===== src/rtl/adc_pkg.sv =====
`default_nettype none
//------------------------------------------------------------------------------
// Module  : adc_pkg
// Brief   : Shared widths and scan state encoding for the ADC scan sequencer.
// Revision: 1.0 - initial release
//------------------------------------------------------------------------------
package adc_pkg;

    localparam int NUM_CHAN = 8;
    localparam int ADC_W    = 12;
    localparam int CHAN_W   = 3;
    localparam int DWELL_W  = 8;

    typedef enum logic [1:0] {
        S_IDLE    = 2'd0,
        S_SELECT  = 2'd1,
        S_DWELL   = 2'd2,
        S_CAPTURE = 2'd3
    } scan_state_t;

endpackage : adc_pkg
`default_nettype wire


===== src/rtl/adc_chan_picker.sv =====
`default_nettype none
//------------------------------------------------------------------------------
// Module  : adc_chan_picker
// Brief   : Finds the lowest set mask bit above cur; wraps to the lowest set bit.
// Revision: 1.0 - initial release
//------------------------------------------------------------------------------
module adc_chan_picker
    import adc_pkg::*;
(
    input  logic [NUM_CHAN-1:0] mask,
    input  logic [CHAN_W-1:0]   cur,
    output logic [CHAN_W-1:0]   next_chan,
    output logic                wrap,
    output logic                empty
);

    logic [CHAN_W-1:0] w_lowest;
    logic [CHAN_W-1:0] w_above;
    logic              w_found;

    // Descending scan so the last hit written is the lowest qualifying bit.
    always_comb begin
        w_lowest = '0;
        w_above  = '0;
        w_found  = 1'b0;
        for (int i = NUM_CHAN - 1; i >= 0; i--) begin
            if (mask[i]) begin
                w_lowest = CHAN_W'(i);
                if (CHAN_W'(i) > cur) begin
                    w_above = CHAN_W'(i);
                    w_found = 1'b1;
                end
            end
        end
    end

    assign empty     = (mask == '0);
    assign wrap      = ~w_found;
    assign next_chan = w_found ? w_above : w_lowest;

endmodule : adc_chan_picker
`default_nettype wire


===== src/rtl/adc_scan_sequencer.sv =====
`default_nettype none
//------------------------------------------------------------------------------
// Module  : adc_scan_sequencer
// Brief   : Round-robin ADC channel scanner with dwell timing and result bank.
// Revision: 1.0 - initial release
//------------------------------------------------------------------------------
module adc_scan_sequencer
    import adc_pkg::*;
#(
    parameter int DWELL_CYCLES = 48
) (
    input  logic                clk,
    input  logic                reset_n,
    input  logic                enable,
    input  logic [NUM_CHAN-1:0] chan_mask,
    input  logic [ADC_W-1:0]    adc_result,
    output logic [CHAN_W-1:0]   adc_chan,
    output logic                sample_valid,
    output logic [CHAN_W-1:0]   sample_chan,
    output logic [ADC_W-1:0]    sample_data,
    output logic                scan_done,
    output logic                busy,
    input  logic [CHAN_W-1:0]   rd_chan,
    output logic [ADC_W-1:0]    rd_data
);

    localparam logic [DWELL_W-1:0] c_dwell_load = DWELL_W'(DWELL_CYCLES - 1);

    scan_state_t         r_state;
    scan_state_t         w_next_state;
    logic [DWELL_W-1:0]  r_dwell_cnt;
    logic [NUM_CHAN-1:0] r_scan_mask;
    logic [CHAN_W-1:0]   r_adc_chan;
    logic                r_sample_valid;
    logic                r_scan_done;
    logic [CHAN_W-1:0]   r_sample_chan;
    logic [ADC_W-1:0]    r_sample_data;
    logic [ADC_W-1:0]    r_bank [NUM_CHAN];

    logic [CHAN_W-1:0]   w_above;
    logic                w_scan_wrap;
    logic                w_scan_empty;
    logic                w_scan_end;
    logic [CHAN_W-1:0]   w_new_lowest;
    logic                w_new_wrap;
    logic                w_new_empty;
    logic                w_new_avail;

    adc_chan_picker u_scan_pick (
        .mask      (r_scan_mask),
        .cur       (r_adc_chan),
        .next_chan (w_above),
        .wrap      (w_scan_wrap),
        .empty     (w_scan_empty)
    );

    // Searching from the top index always wraps, yielding the lowest set bit.
    adc_chan_picker u_new_pick (
        .mask      (chan_mask),
        .cur       (CHAN_W'(NUM_CHAN - 1)),
        .next_chan (w_new_lowest),
        .wrap      (w_new_wrap),
        .empty     (w_new_empty)
    );

    assign w_scan_end  = w_scan_wrap | w_scan_empty;
    assign w_new_avail = w_new_wrap & ~w_new_empty;

    always_ff @(posedge clk or negedge reset_n) begin
        if (!reset_n) begin
            r_state <= S_IDLE;
        end else begin
            r_state <= w_next_state;
        end
    end

    always_comb begin
        w_next_state = r_state;
        case (r_state)
            S_IDLE: begin
                if (enable && w_new_avail) begin
                    w_next_state = S_SELECT;
                end
            end
            S_SELECT: begin
                w_next_state = S_DWELL;
            end
            S_DWELL: begin
                if (r_dwell_cnt == '0) begin
                    w_next_state = S_CAPTURE;
                end
            end
            S_CAPTURE: begin
                if (!enable || (w_scan_end && !w_new_avail)) begin
                    w_next_state = S_IDLE;
                end else begin
                    w_next_state = S_SELECT;
                end
            end
            default: begin
                w_next_state = S_IDLE;
            end
        endcase
    end

    always_ff @(posedge clk or negedge reset_n) begin
        if (!reset_n) begin
            r_dwell_cnt    <= '0;
            r_scan_mask    <= '0;
            r_adc_chan     <= '0;
            r_sample_valid <= 1'b0;
            r_scan_done    <= 1'b0;
            r_sample_chan  <= '0;
            r_sample_data  <= '0;
            for (int i = 0; i < NUM_CHAN; i++) begin
                r_bank[i] <= '0;
            end
        end else begin
            r_sample_valid <= 1'b0;
            r_scan_done    <= 1'b0;
            case (r_state)
                S_IDLE: begin
                    if (enable && w_new_avail) begin
                        r_scan_mask <= chan_mask;
                        r_adc_chan  <= w_new_lowest;
                    end
                end
                S_SELECT: begin
                    r_dwell_cnt <= c_dwell_load;
                end
                S_DWELL: begin
                    if (r_dwell_cnt != '0) begin
                        r_dwell_cnt <= r_dwell_cnt - 1'b1;
                    end
                end
                S_CAPTURE: begin
                    r_bank[r_adc_chan] <= adc_result;
                    r_sample_data      <= adc_result;
                    r_sample_chan      <= r_adc_chan;
                    r_sample_valid     <= 1'b1;
                    r_scan_done        <= w_scan_end;
                    // New masks are only honoured at the scan boundary.
                    if (w_scan_end) begin
                        r_scan_mask <= chan_mask;
                        if (w_new_avail) begin
                            r_adc_chan <= w_new_lowest;
                        end
                    end else begin
                        r_adc_chan <= w_above;
                    end
                end
                default: begin
                    r_dwell_cnt <= '0;
                end
            endcase
        end
    end

    assign adc_chan     = r_adc_chan;
    assign sample_valid = r_sample_valid;
    assign sample_chan  = r_sample_chan;
    assign sample_data  = r_sample_data;
    assign scan_done    = r_scan_done;
    assign busy         = (r_state != S_IDLE);
    assign rd_data      = r_bank[rd_chan];

endmodule : adc_scan_sequencer
`default_nettype wire


===== config.mk =====
export PLATFORM = ihp-sg13g2
export DESIGN_NAME = adc_scan_sequencer
export DESIGN_NICKNAME = d
export VERILOG_FILES = /design/src/rtl/adc_pkg.sv /design/src/rtl/adc_chan_picker.sv /design/src/rtl/adc_scan_sequencer.sv
export SDC_FILE = /design/constraint.sdc
export NUM_CORES = 1
export LEC_CHECK = 0
export BUFFER_PORTS_ARGS = -buffer_cell sg13g2_buf_4
export CAP_MARGIN = 20
export CORE_ASPECT_RATIO = 0.9
export CORE_MARGIN = 18
export CORE_UTILIZATION = 50
export CTS_CLUSTER_SIZE = 4
export DETAILED_ROUTE_END_ITERATION = 12
export PLACE_DENSITY = 0.79
export SYNTH_ARGS = -nofsm -noshare
export SYNTH_HDL_FRONTEND = slang
export SYNTH_SLANG_ARGS = --single-unit

===== constraint.sdc =====
create_clock -name clk -period 1.1 [get_ports clk]
set_input_delay 0.165 -clock clk [delete_from_list [all_inputs] [get_ports clk]]
set_output_delay 0.165 -clock clk [all_outputs]
set_load 0.05 [all_outputs]

## Word level (Yosys, flattened, before mapping)

Cells that the tools add are included.

| word-level totals | value |
|---|---|
| logic and storage cells | 123 |
| latch bits | 0 |
| bits in read-only memories | 0 |
| output and inout bits | 33 |
| bits in writable memories | 0 |
| memories kept | 0 |
| flip-flop bits (word level) | 134 |
| input port bits | 26 |

| cells by class | value |
|---|---|
| multiply operators | 0 |
| mux-type cells | 66 |
| div/mod/pow operators | 0 |
| eq/ne operators | 8 |
| reduce and logical (&&, ||, !) cells | 17 |
| bitwise operators | 5 |
| add/sub/neg operators | 1 |
| shifts and indexed selects | 0 |
| magnitude comparators | 10 |

Operator list:

| operator | count |
|---|---|
| $mux 3 | 34 |
| $bwmux 96 | 1 |
| $bmux 12 s3 | 1 |
| $demux 12 s3 | 1 |
| $mux 12 | 3 |
| $pmux 8 s2 | 2 |
| $logic_not 8->1 | 3 |
| $mux 8 | 3 |
| $mux 1 | 17 |
| $gt 3x3->1 const A | 4 |
| $ge 4x4->1 const B | 2 |
| $ne 2x2->1 const B | 4 |
| $not 3->4 | 2 |
| $pmux 2 s4 | 1 |
| $reduce_bool 8->1 | 1 |
| $sub 8x1->8 const B | 1 |
| $gt 2x3->1 const A | 2 |
| $pmux 3 s2 | 1 |
| $reduce_and 3->1 | 2 |
| $reduce_bool 2->1 | 3 |
| $eq 2x2->1 const B | 2 |
| $lt 4x1->1 const B | 1 |
| $mux 2 | 2 |
| $reduce_and 2->1 | 2 |
| 9 further kinds | 12 |

## Longest topological paths before layout

Gate-level depths: netlist of the first run.

| logic depth | value |
|---|---|
| depth in word-level cells | 21 |
| depth in mapped cells | 8 |
| mapped depth without buffers | 6 |

## Cells and area by module

Synthesis of the first run repeated with hierarchy kept, for this count alone.

| second synthesis, totals | value |
|---|---|
| cells, all modules | 517 |
| area, all modules | 12141.9 µm² |

By module, submodules not included:

| module | instances | sequential area each (µm²) | cells each | area each (µm²) |
|---|---|---|---|---|
| adc_scan_sequencer | 1 | 6564.5 | 411 | 11165.8 |
| adc_chan_picker | 2 | 0.0 | 53 | 488.0 |

## Worst setup path after synthesis of the first run

OpenSTA, ideal clock, no wires.

| timing | value |
|---|---|
| kind | reg2reg |
| start | reg r_adc_chan[2], in the netlist adc_chan[2] |
| end | reg r_adc_chan[0], in the netlist adc_chan[0] |
| library setup time | 0.122 ns |
| clock period less this slack | 1.333 ns |
| arrival time | 1.211 ns |
| stages on the path, launching flop included | 8 |
| setup slack | -0.233 ns |
| buffers on the path | 1 |
| data required time | 0.978 ns |
| cell sequence | dfrbpq_1 > buf_8 > inv_4 > a21o_1 > a221oi_1 > nand3_1 > a21oi_2 > mux2_1 |

| between the ends | value |
|---|---|
| longest elaborated chain between the ends | 19 |
| elaborated cells on any way between the ends | 42 |
| those cells by class | order compare: 7; eq/ne: 1; mux: 31; bitwise: 2; reduce/logical: 1 |

Ends and longest elaborated chain:

| element | line | RTL |
|---|---|---|
| start, declared | adc_scan_sequencer.sv:33 | `logic [CHAN_W-1:0] r_adc_chan;` |
| start signal, assigned | adc_scan_sequencer.sv:125 | `r_adc_chan <= w_new_lowest;` |
| start signal, assigned | adc_scan_sequencer.sv:146 | `r_adc_chan <= w_new_lowest;` |
| start signal, assigned | adc_scan_sequencer.sv:149 | `r_adc_chan <= w_above;` |
| $gt 3x3->1 | adc_chan_picker.sv:29 | `if (CHAN_W'(i) > cur) begin` |
| $mux 1 | adc_chan_picker.sv:29 |  |
| $mux 1 | adc_chan_picker.sv:27 | `if (mask[i]) begin` |
| $mux 1 | adc_chan_picker.sv:29 |  |
| $mux 1 | adc_chan_picker.sv:27 |  |
| $mux 1 | adc_chan_picker.sv:29 |  |
| $mux 1 | adc_chan_picker.sv:27 |  |
| $mux 1 | adc_chan_picker.sv:29 |  |
| (+3 left out) | -- |  |
| $mux 1 | adc_chan_picker.sv:29 |  |
| $mux 1 | adc_chan_picker.sv:27 |  |
| $mux 1 | adc_chan_picker.sv:29 |  |
| $mux 1 | adc_chan_picker.sv:27 |  |
| $not 1->1 | adc_chan_picker.sv:38 | `assign wrap = ~w_found;` |
| $or 1x1->1 | adc_scan_sequencer.sv:66 | `assign w_scan_end = w_scan_wrap \| w_scan_empty;` |
| $ne 3x3->1 (no line) / $mux 3 (equally long branches) | -- |  |
| $reduce_and 3->1 (no line) / $pmux 3 s2 (equally long branches) | -- |  |

Several ways; a longest one is shown, not always the timed one.
A chain may end at the register's enable or synchronous reset.

## Final worst setup path of the first run

| timing | value |
|---|---|
| start | reg r_adc_chan[0], in the netlist adc_chan[0] |
| end | reg r_scan_mask[1] |

| between the ends | value |
|---|---|
| longest elaborated chain between the ends | 19 |
| elaborated cells on any way between the ends | 25 |
| those cells by class | order compare: 7; eq/ne: 1; mux: 14; bitwise: 2; reduce/logical: 1 |

Ends and longest elaborated chain:

| element | line | RTL |
|---|---|---|
| $gt 3x3->1 | adc_chan_picker.sv:29 |  |
| $mux 1 | adc_chan_picker.sv:29 |  |
| $mux 1 | adc_chan_picker.sv:27 |  |
| $mux 1 | adc_chan_picker.sv:29 |  |
| $mux 1 | adc_chan_picker.sv:27 |  |
| $mux 1 | adc_chan_picker.sv:29 |  |
| $mux 1 | adc_chan_picker.sv:27 |  |
| $mux 1 | adc_chan_picker.sv:29 |  |
| (+3 left out) | -- |  |
| $mux 1 | adc_chan_picker.sv:29 |  |
| $mux 1 | adc_chan_picker.sv:27 |  |
| $mux 1 | adc_chan_picker.sv:29 |  |
| $mux 1 (*) | adc_chan_picker.sv:27 |  |
| $not 1->1 (*) | adc_chan_picker.sv:38 |  |
| $or 1x1->1 (*) | adc_scan_sequencer.sv:66 |  |
| $ne 2x2->1 (no line) (*) | -- |  |
| $reduce_and 3->1 (no line) (*) | -- |  |
| end signal, assigned | adc_scan_sequencer.sv:124 | `r_scan_mask <= chan_mask;` |
| end signal, assigned | adc_scan_sequencer.sv:144 | `r_scan_mask <= chan_mask;` |
| end, declared | adc_scan_sequencer.sv:32 | `logic [NUM_CHAN-1:0] r_scan_mask;` |

Mark *: on every way between the ends. The rest lies on a longest branch, timed or not.

==> impl_metrics.ini, run 1 <==
[outcome]
status = complete, but fails checks
violations = fanout limit, setup timing

[timing]
fin_ws_ns = -0.196
drv_fanout = 1
tightestPinTransition_ns = 0.249
rsz0062_at_grt = yes
hold_violations = 0
setup_viol = 72
finalMaxSlewViolations = 0
max_freq_mhz = 772
finalCriticalPeriod_ns = 1.30
fin_skew_ns = 0.00980
period_share_pct = 118
relSlewSlack_pct = 90.1

[cts]
clock_path_buffers = 3
cts_sinks = 133
clk_pin_slew_ns = 0.02
clock_latency_ns = 0.37
cts_tree = done
cts_root_buf = buf_8
cts.htree.levels = 5
cts_buffers = 49

[logic_synthesis]
synth_area_leaders = dfrbpq_1 57%, mux2_1 21%, mux4_1 8.1%
yosys.cell_count.top_type = dfrbpq_1
ys_types = 30
syn_area_per_cell_um2 = 25.1
synth_flop_cell = dfrbpq_1
synth_top_area_cell = dfrbpq_1
syn_nets = 477
seq_area_frac_synth_pct = 57.5
syn_area_mm2 = 0.0113
synth_common_cells = 133 x dfrbpq_1, 130 x mux2_1, 24 x mux4_1, 18 x buf_1, 16 x nor2_1
synth_top_area_share_pct = 57.5
syn_inst = 451
ys_warn_count = 1
ys_ff_latch = 133

[floorplanning]
rows = 37
die_w_um = 195
die_h_um = 179
core_area_mm2 = 0.0222
tapCellCount = 0
dieArea_mm2 = 0.0348
start_util_pct = 51.2
ioPinCount = 59

[grt]
grt_pass1_vias = 4796
globalRouteTotalUtil_pct = 8.27
grtUsagemetal2_pct = 21.4
grt_max_degree = 17
use_metal4_pct = 0.289
use_metal3_pct = 12.6
busiest_layer = Metal2
grt_pass1_wl_um = 33000
overflow = 0
antenna_found_initial = 0

[power_and_ir_drop]
finalPower_uw = 13300
p_sw_share_pct = 15.3
p_clk_share_pct = 45.8
power_frac_seq_pct = 49.7
leakagePower_uw = 0.586
peakVddDrop_mv = 13.7
p_per_area_mw_per_mm2 = 867
power_switching_uw = 2030
p_int_uw = 11200
pwr-share-comb_pct = 4.5

[setup_path]
crit_top_cell = a221oi_1
crit_path_cell_trace = nand2b_1 -> a221oi_1 -> a221oi_1 -> buf_1 -> and2_1 -> nor2_2 -> buf_8 -> mux2_1
crit_slowest_cell = dfrbpq_2
arrival_ns = 1.54
cpPeakStageDelay_ns = 0.20
setup.worst_path.class = reg -> reg
cp_max_fo = 7
reg2reg_depth = 8
critical_path_required_ns = 1.34
endpoint_kind = register
start_kind = register

[final_layout]
multi_input_area_mm2 = 0.00445
ff_latch_area_mm2 = 0.00656
layout-drive-gt1-share_pct = 28.9
n_fill_cell = 879
insertedDiodeCount = 0
fin_area_mm2 = 0.0153
area_growth_pct = 35.1
nNetsFinal = 721

[placed_design]
hpwlAfterDp_um = 14900
gp_congestion = 0.500
dpl-instance-area_mm2 = 0.0129
io_buffer_count = 58

[detailed_routing]
vias = 4408
ant_nets = 0
viasPerCell = 6.31
drtPass1Iterations = 4
drt_iter0_drc = 156
wire_per_inst_um = 30.5
wirelength_metal2_um = 11800
metal3WireLength_um = 8930
metal4_length_um = 622
drc = 0
wl_um = 21300

[job]
maxCapViolCount = 0

[min_path]
hold_class = in -> reg
holdPathStages = 2
[final timing paths]
| path | startpoint | end | slack (ns) |
|---|---|---|---|
| min in group asynchronous | reset_n | sample_data[11] | 0.04 |
| worst min-delay path | chan_mask[1] | r_scan_mask[1] | 0.01 |
| worst max-delay path | adc_chan[0] | r_scan_mask[1] | -0.20 |
| worst max register to register | adc_chan[0] | r_scan_mask[1] | -0.20 |
| max in group asynchronous | reset_n | r_bank[47] | 0.65 |
| worst min register to register | r_dwell_cnt[7] | r_dwell_cnt[7] | 0.27 |
[layout by cell type, fill, tap and decap left out]
cell type / instances
nor3_2: 7
buf_4: 59
dfrbpq_2: 27
inv_4: 2
and2_1: 4
nand3b_1: 1
a221oi_1: 3
mux2_2: 1
nand3_1: 3
a22oi_1: 6
and3_1: 1
o21ai_1: 7
a21oi_1: 9
buf_8: 60
nor2_2: 3
a21oi_2: 4
nor4_1: 2
nor2b_1: 5
buf_16: 16
nor3_1: 5
mux2_1: 129
nand2_1: 14
xnor2_1: 2
buf_2: 17
a21o_1: 6
nor2_1: 15
nor2b_2: 1
dfrbpq_1: 106
nand2b_1: 9
or2_1: 3
nand2_2: 3
dlygate4sd3_1: 13
nor4_2: 2
buf_1: 114
inv_1: 16
mux4_1: 24
[cell type report]
class	count	share of cell area [%]
inverter	13	0.533
multi-input combinational	269	29.1
sequential	133	42.9
clock inverter	5	0.178
clock buffer	50	9.87
timing repair buffer	229	17.5
[metrics by stage]
step	utilization (%)	setup TNS [ns]	setup slack [ns]	hold WS, ns	instances
after global routing	69.1	-10.01	-0.244	0.00132	699
final	69.1	-5.15	-0.196	0.0132	699
after global placement	58.4	-2.24	-0.119	0.258	591
after floorplan	-	-2.69	-0.111	0.249	451
after CTS	67.7	-2.03	-0.129	0.00374	684
after detailed placement	58.4	-3.68	-0.171	0.267	591
[sequential cells by signal (all words and copies together), names as in the netlist]
name          cells
r_dwell_cnt       8
sample_data      12
r_bank           96
r_scan_mask       7
adc_chan          3
sample_chan       3
sample_valid      1
r_state           2
scan_done         1
[power groups by stage]
stage / logic, uW / clock network, uW / registers [uW]
6_report: 603 / 6080 / 6600
5_1_grt: 641 / 6370 / 6600
4_1_cts: 601 / 6110 / 6600
3_5_place_dp: 562 / 0 / 6640
3_3_place_gp: 550 / 0 / 6640
2_1_floorplan: 272 / 0 / 6680
[critical path, delay by kind of cell (launching register included)]
family / cells / cell delay, ns
AO/OA/AOI/OAI: 2 / 0.38
buffers and inverters: 2 / 0.20
flip-flops: 1 / 0.20
multiplexers: 1 / 0.15
AND/OR/NAND/NOR: 3 / 0.26
[logic make-up (layout without fill, tap and decap cells)]
logic type,after synthesis,after routing,synth area share [%]
flops,133,133,57.5
compound gates,35,35,3.33
xor+xnor,2,2,0.256
mux,154,154,28.9
simple gates,78,78,6.00
buf+inv,49,297,4.03
[per-layer routing]
metal / vias to the layer above / part of all wire, %
Metal5: - / 0.023
Metal4: 2 / 2.9
Metal3: 90 / 42
Metal2: 2057 / 55
Metal1: 2259 / -
[timing repair]
item / in CTS / in global routing
endpoints found under the setup margin: 69 / 123
hold endpoints to repair: 19 / 0
hold buffers: 13 / 0
cloned: 0 / 0
pin swaps: 5 / 12
resized for setup: 23 / 42
setup buffers: 26 / 15
Power figures use the tool's default switching activity.
==> run 2: changes to the inputs <==
--- a/config.mk
+++ b/config.mk
@@ -5,6 +5,7 @@
 export SDC_FILE = /design/constraint.sdc
 export NUM_CORES = 1
 export LEC_CHECK = 0
+export ABC_AREA = 1
 export BUFFER_PORTS_ARGS = -buffer_cell sg13g2_buf_4
 export CAP_MARGIN = 20
 export CORE_ASPECT_RATIO = 0.9
==> constraint.sdc (replaced) <==
create_clock -name clk -period 1.1 [get_ports clk]
set_input_delay 0.165 -clock clk [delete_from_list [all_inputs] [get_ports clk]]
set_output_delay 0.165 -clock clk [all_outputs]
set_load 0.005 [all_outputs]
==> run 2 against run 1 <==
Effect of this change: the run still ends with fanout limit, setup timing unresolved; critical path depth is 2 lower; sequential power is 58% higher; synthesized cell count is 63% higher; combinational power rose to 8.7 times the previous value; clock skew is 0.0025 ns lower; sequential share of layout area fell by 1.5 points; via count grew 44%; largest power group unchanged.
==> impl_metrics.ini, run 2 <==
[timing]
drv_fanout = 1
setup_viol = 29
max_freq_mhz = 820
relSlewSlack_pct = 90.8
tightestPinTransition_ns = 0.231
fin_ws_ns = -0.120
finalSetupTns_ns = -1.74
finalCriticalPeriod_ns = 1.22
hold_violations = 0
rsz0062_at_grt = yes
fin_skew_ns = 0.00728
period_share_pct = 111
finalMaxSlewViolations = 0

[setup_path]
arrival_ns = 1.05
critical_path_required_ns = 0.94
start_kind = register
setup.worst_path.class = reg -> out
endpoint_kind = primary output
cp_max_fo = 2
reg2reg_depth = 8

[grt]
overflow = 0
globalRouteTotalUtil_pct = 10.2
grt_pass1_vias = 6177
grt_pass1_wl_um = 41500
grt_max_degree = 17
antenna_found_initial = 0

[detailed_routing]
viasPerCell = 6.30
vias = 6327
drtPass1Iterations = 5
wirelength_metal2_um = 14000
ant_nets = 0
metal3WireLength_um = 11100
metal4_length_um = 1800
wire_per_inst_um = 26.8
drt_iter0_drc = 386
wl_um = 26900
drc = 0

[logic_synthesis]
syn_area_mm2 = 0.0115
ys_ff_latch = 133
synth_flop_cell = dfrbpq_1
syn_inst = 733
synth-simple-area-share_pct = 16.1
synth_comb_area_leader = compound AO/OA/AOI/OAI gates
synth_top_area_cell = dfrbpq_1
synth-xor-area-share_pct = 0
synth_common_cells = 205 x o21ai_1, 167 x nand2_1, 133 x dfrbpq_1, 67 x inv_1, 41 x nor2_1
synth_compound_area_share_pct = 19.1
synth_top_area_share_pct = 56.7
seq_area_frac_synth_pct = 56.7
synth.mux.area_fraction_pct = 1.90
synth_area_leaders = dfrbpq_1 57%, o21ai_1 16%, nand2_1 11%
syn_area_per_cell_um2 = 15.7
yosys.cell_count.top_type = o21ai_1
ys_types = 22
syn_nets = 759
ys_warn_count = 1

[placed_design]
place_ws_ns = -0.142
io_buffer_count = 58
gp_congestion = 0.493
hpwlAfterDp_um = 18300

[final_layout]
largest_reg_flops = 96
regMostFlops = r_bank
layout_commonest_cell = o21ai_1
layout-drive-gt1-share_pct = 28.2
nNetsFinal = 1027
n_fill_cell = 913
insertedDiodeCount = 0
final_cell_mix = 205 x o21ai_1, 149 x nand2_1, 129 x buf_1
area_growth_pct = 37.9
utilization_pct = 71.1

[cts]
cts_tree = done
clock_latency_ns = 0.37
cts_buffers = 49
clock_path_buffers = 3
cts_root_buf = buf_8
clk_pin_slew_ns = 0.03
cts_sinks = 133
cts.htree.levels = 5

[floorplanning]
tapCellCount = 0
dieArea_mm2 = 0.0352
die_h_um = 180
ioPinCount = 59
start_util_pct = 51.5
core_area_mm2 = 0.0223
die_w_um = 196
rows = 37

[min_path]
hold_class = in -> reg
holdPathStages = 3

[power_and_ir_drop]
leakagePower_uw = 0.565
p_per_area_mw_per_mm2 = 1370
peakVddDrop_mv = 15.1

[outcome]
violations = fanout limit, setup timing
status = complete, but fails checks

[job]
maxCapViolCount = 0
-- run 2: cell count changes in the layout (fill, tap and decap cells not counted), sizes merged, moves of 7 or more --
cell | before | now
o21ai | 7 | 205
nand2 | 17 | 176
mux2 | 130 | 12
inv | 18 | 73
buf | 266 | 298
nor2 | 18 | 48
mux4 | 24 | 0
a21oi | 13 | 34
nor3 | 12 | 1
nand2b | 9 | 2
-- run 2: layer usage --
metal	vias to the layer above	share of wire, %	GRT usage, %
Metal5	-	0.26	0
Metal4	11	6.7	0.418
Metal3	287	41	15.1
Metal2	2975	52	27.1
Metal1	3054	-	-
-- run 2: kinds of logic (layout without fill, tap and decap cells) --
| family | count (synthesis) | count (layout) |
|---|---|---|
| AO/OA/AOI/OAI | 241 | 241 |
| AND/OR/NAND/NOR | 240 | 240 |
| flip-flops | 133 | 133 |
| buffers and inverters | 107 | 378 |
| multiplexers | 12 | 12 |
-- run 2: through the flow --
stage / cells / cell area, um2 / total power (uW) / hold WS, ns
final: 1004 / 15800 / 21800 / 0.0192
after global routing: 1004 / 15800 / 22700 / 0.0180
after global placement: 905 / 13500 / 14200 / 0.267
after floorplan: 733 / 11500 / 12600 / 0.254
after CTS: 995 / 15500 / 21200 / 0.00184
after detailed placement: 905 / 13500 / 14600 / 0.276
-- run 2: worst paths after layout --
check / startpoint / endpoint / slack, ns
hold / removal: adc_result[3] / sample_data[3] / 0.02
min in group asynchronous: reset_n / r_bank[91] / 0.10
setup / recovery: r_bank[77] / rd_data[5] / -0.12
setup reg to reg: adc_chan[2] / adc_chan[0] / -0.11
hold reg to reg: r_dwell_cnt[7] / r_dwell_cnt[7] / 0.28
max in group asynchronous: reset_n / sample_data[5] / 0.64
-- run 2: cell type report --
class	count	area [um2]	area share (%)
Clock buffer	49	1500	9.49
Clock inverter	5	27.2	0.172
Inverter	68	410	2.59
Multi-Input combinational cell	493	4500	28.4
Sequential cell	133	6560	41.4
Timing Repair Buffer	256	2840	18.0
-- run 2: timing repair --
action	4_1_cts	5_1_grt
hold buffers	6	1
hold endpoints to repair	6	1
setup buffers	30	12
setup endpoints to repair	68	100
pin swaps	18	20
resized for setup	60	60
-- run 2: report_power, final --
group | switching (uW) | total, uW | internal (uW)
Sequential | 885 | 10400 | 9510
Combinational | 2870 | 5230 | 2360
Clock | 1810 | 6130 | 4320
Total | 5560 | 21800 | 16200
-- run 2: critical path, stage by stage (launching register included) --
cell and delay [ns]:
dfrbpq_2 0.19, inv_2 0.04, a21oi_2 0.07, o21ai_1 0.08
o21ai_1 0.07, mux2_1 0.14, buf_4 0.09
==> run 3: changes to the inputs <==
--- a/config.mk
+++ b/config.mk
@@ -14,6 +14,7 @@
 export CTS_CLUSTER_SIZE = 4
 export DETAILED_ROUTE_END_ITERATION = 12
 export PLACE_DENSITY = 0.79
+export RECOVER_POWER = 100
 export SYNTH_ARGS = -nofsm -noshare
 export SYNTH_HDL_FRONTEND = slang
 export SYNTH_SLANG_ARGS = --single-unit
==> run 3 against run 2 <==
Effect of this change: the flow still finishes with violations (fanout limit, setup timing); die area is the same; first-iteration DRC count grew 12%; power shrank 0.49%; critical path depth grew 2; cell area shrank 0.42%; critical endpoint is now adc_chan[0]; global-route usage is the same; register-to-register slack lost 0.07 ns; hold slack gained 0.00077 ns; non-clock buffer count is the same; sequential power is essentially flat; highest routed layer unchanged; flip-flop and latch count is the same.
==> impl_metrics.ini, run 3 (same netlist as run 2, synthesis figures left out) <==
[floorplanning]
core_area_mm2 = 0.0223
die_w_um = 196
start_util_pct = 51.5
ioPinCount = 59
die_h_um = 180
rows = 37
dieArea_mm2 = 0.0352
tapCellCount = 0

[power_and_ir_drop]
leakagePower_uw = 0.563
peakVddDrop_mv = 15.1
pwr-share-comb_pct = 23.8
p_int_uw = 16100
p_per_area_mw_per_mm2 = 1370
power_frac_seq_pct = 47.9
p_sw_share_pct = 25.5
p_clk_share_pct = 28.3
power_switching_uw = 5520

[detailed_routing]
metal3WireLength_um = 11100
viasPerCell = 6.30
wirelength_metal2_um = 14000
drt_iter0_drc = 432
drtPass1Iterations = 5
wl_um = 27000
metal4_length_um = 1800
ant_nets = 0
drc = 0
vias = 6324
wire_per_inst_um = 26.9

[grt]
grt_max_degree = 17
use_metal3_pct = 15.1
grtUsagemetal2_pct = 27.1
grt_pass1_wl_um = 41500
globalRouteTotalUtil_pct = 10.2
use_metal4_pct = 0.418
overflow = 0
busiest_layer = Metal2
grt_pass1_vias = 6177
antenna_found_initial = 0

[cts]
cts_tree = done
cts.htree.levels = 5
cts_root_buf = buf_8
clock_path_buffers = 3
cts_sinks = 133
clock_latency_ns = 0.37
cts_buffers = 49
clk_pin_slew_ns = 0.03

[timing]
hold_violations = 0
finalMaxSlewViolations = 0
relSlewSlack_pct = 90.2
period_share_pct = 116
rsz0062_at_grt = yes
finalSetupTns_ns = -3.42
setup_viol = 65
fin_ws_ns = -0.177
drv_fanout = 1
tightestPinTransition_ns = 0.247
max_freq_mhz = 783
finalCriticalPeriod_ns = 1.28
fin_skew_ns = 0.00730

[final_layout]
largest_reg_flops = 96
area_growth_pct = 37.3
regMostFlops = r_bank
final_cell_mix = 205 x o21ai_1, 150 x nand2_1, 140 x buf_1
utilization_pct = 70.8
layout-drive-gt1-share_pct = 25.0
insertedDiodeCount = 0
layout_commonest_cell = o21ai_1
nNetsFinal = 1027

[setup_path]
r2r-start = adc_chan[2]
setup.worst_path.start = adc_chan[2]
crit_top_cell = a21oi_2
endpoint_kind = register
setup.worst_path.class = reg -> reg
start_kind = register
critical_path_required_ns = 1.34
arrival_ns = 1.52
crit_slowest_cell = dfrbpq_1
cp_max_fo = 8
cpPeakStageDelay_ns = 0.29
crit_path_cell_trace = nand3_1 -> nand2_1 -> nand2_2 -> nor2_2 -> nand4_1 -> buf_2 -> a21oi_2 -> a21oi_2

[job]
maxCapViolCount = 0

[placed_design]
hpwlAfterDp_um = 18300
gp_congestion = 0.493
io_buffer_count = 58

[min_path]
worstHoldStart = adc_result[3]
hold_class = in -> reg

[outcome]
status = complete, but fails checks
violations = fanout limit, setup timing
run 3: area by class of cell:
class                   count  area [um2]
fillers                   927        6510
inverters                  68         410
multi-input cells         493        4500
flip-flops and latches    133        6550
repair buffers            256        2790
clock inverters             5        27.2
clock buffers              49        1500
run 3: worst max-delay path, delay by kind of cell (launching register included):
family	cells	cell delay, ns
buffers and inverters	1	0.14
AO/OA/AOI/OAI	2	0.14
AND/OR/NAND/NOR	5	0.59
flip-flops	1	0.29
run 3: stage by stage:
| step | std cells | power [uW] | instance area [um2] | setup WS (ns) | hold WS (ns) |
|---|---|---|---|---|---|
| 2_1_floorplan | 733 | 12600 | 11500 | 0.0332 | 0.254 |
| 3_3_place_gp | 905 | 14200 | 13500 | -0.0734 | 0.267 |
| 4_1_cts | 995 | 21200 | 15500 | -0.132 | 0.00184 |
| 6_report | 1004 | 21600 | 15800 | -0.177 | 0.0200 |
| 5_1_grt | 1004 | 22600 | 15800 | -0.218 | 0.0180 |
| 3_5_place_dp | 905 | 14600 | 13500 | -0.142 | 0.276 |
run 3: path summary, 6_finish.rpt:
path / to / slack [ns] / cells after the start
worst min-delay path: sample_data[3] / 0.02 / 3
min in group asynchronous: r_bank[36] / 0.31 / 2
max in group asynchronous: r_bank[40] / 0.47 / 3
worst min register to register: r_dwell_cnt[7] / 0.28 / 2
worst max-delay path: adc_chan[0] / -0.18 / 8
worst max register to register: adc_chan[0] / -0.18 / 8
run 3: metal layers:
layer / vias to the layer above / part of all wire (%)
Metal2: 2977 / 52
Metal4: 5 / 6.7
Metal1: 3053 / -
Metal3: 289 / 41
Metal5: - / 0.20
run 3: power groups by stage:
stage	sequential [uW]	combinational [uW]	clock, uW
after floorplan	10000	2570	0
after global routing	10500	5690	6390
after detailed placement	10300	4270	0
final	10400	5160	6120
after CTS	10300	4800	6130
after global placement	10200	4020	0
run 3: what timing repair did:
action	4_1_cts	5_1_grt
setup endpoints to repair	68	100
pin swaps	18	20
hold buffers	6	1
setup buffers	30	12
endpoints found under the hold margin	6	1
gates resized for setup	60	60
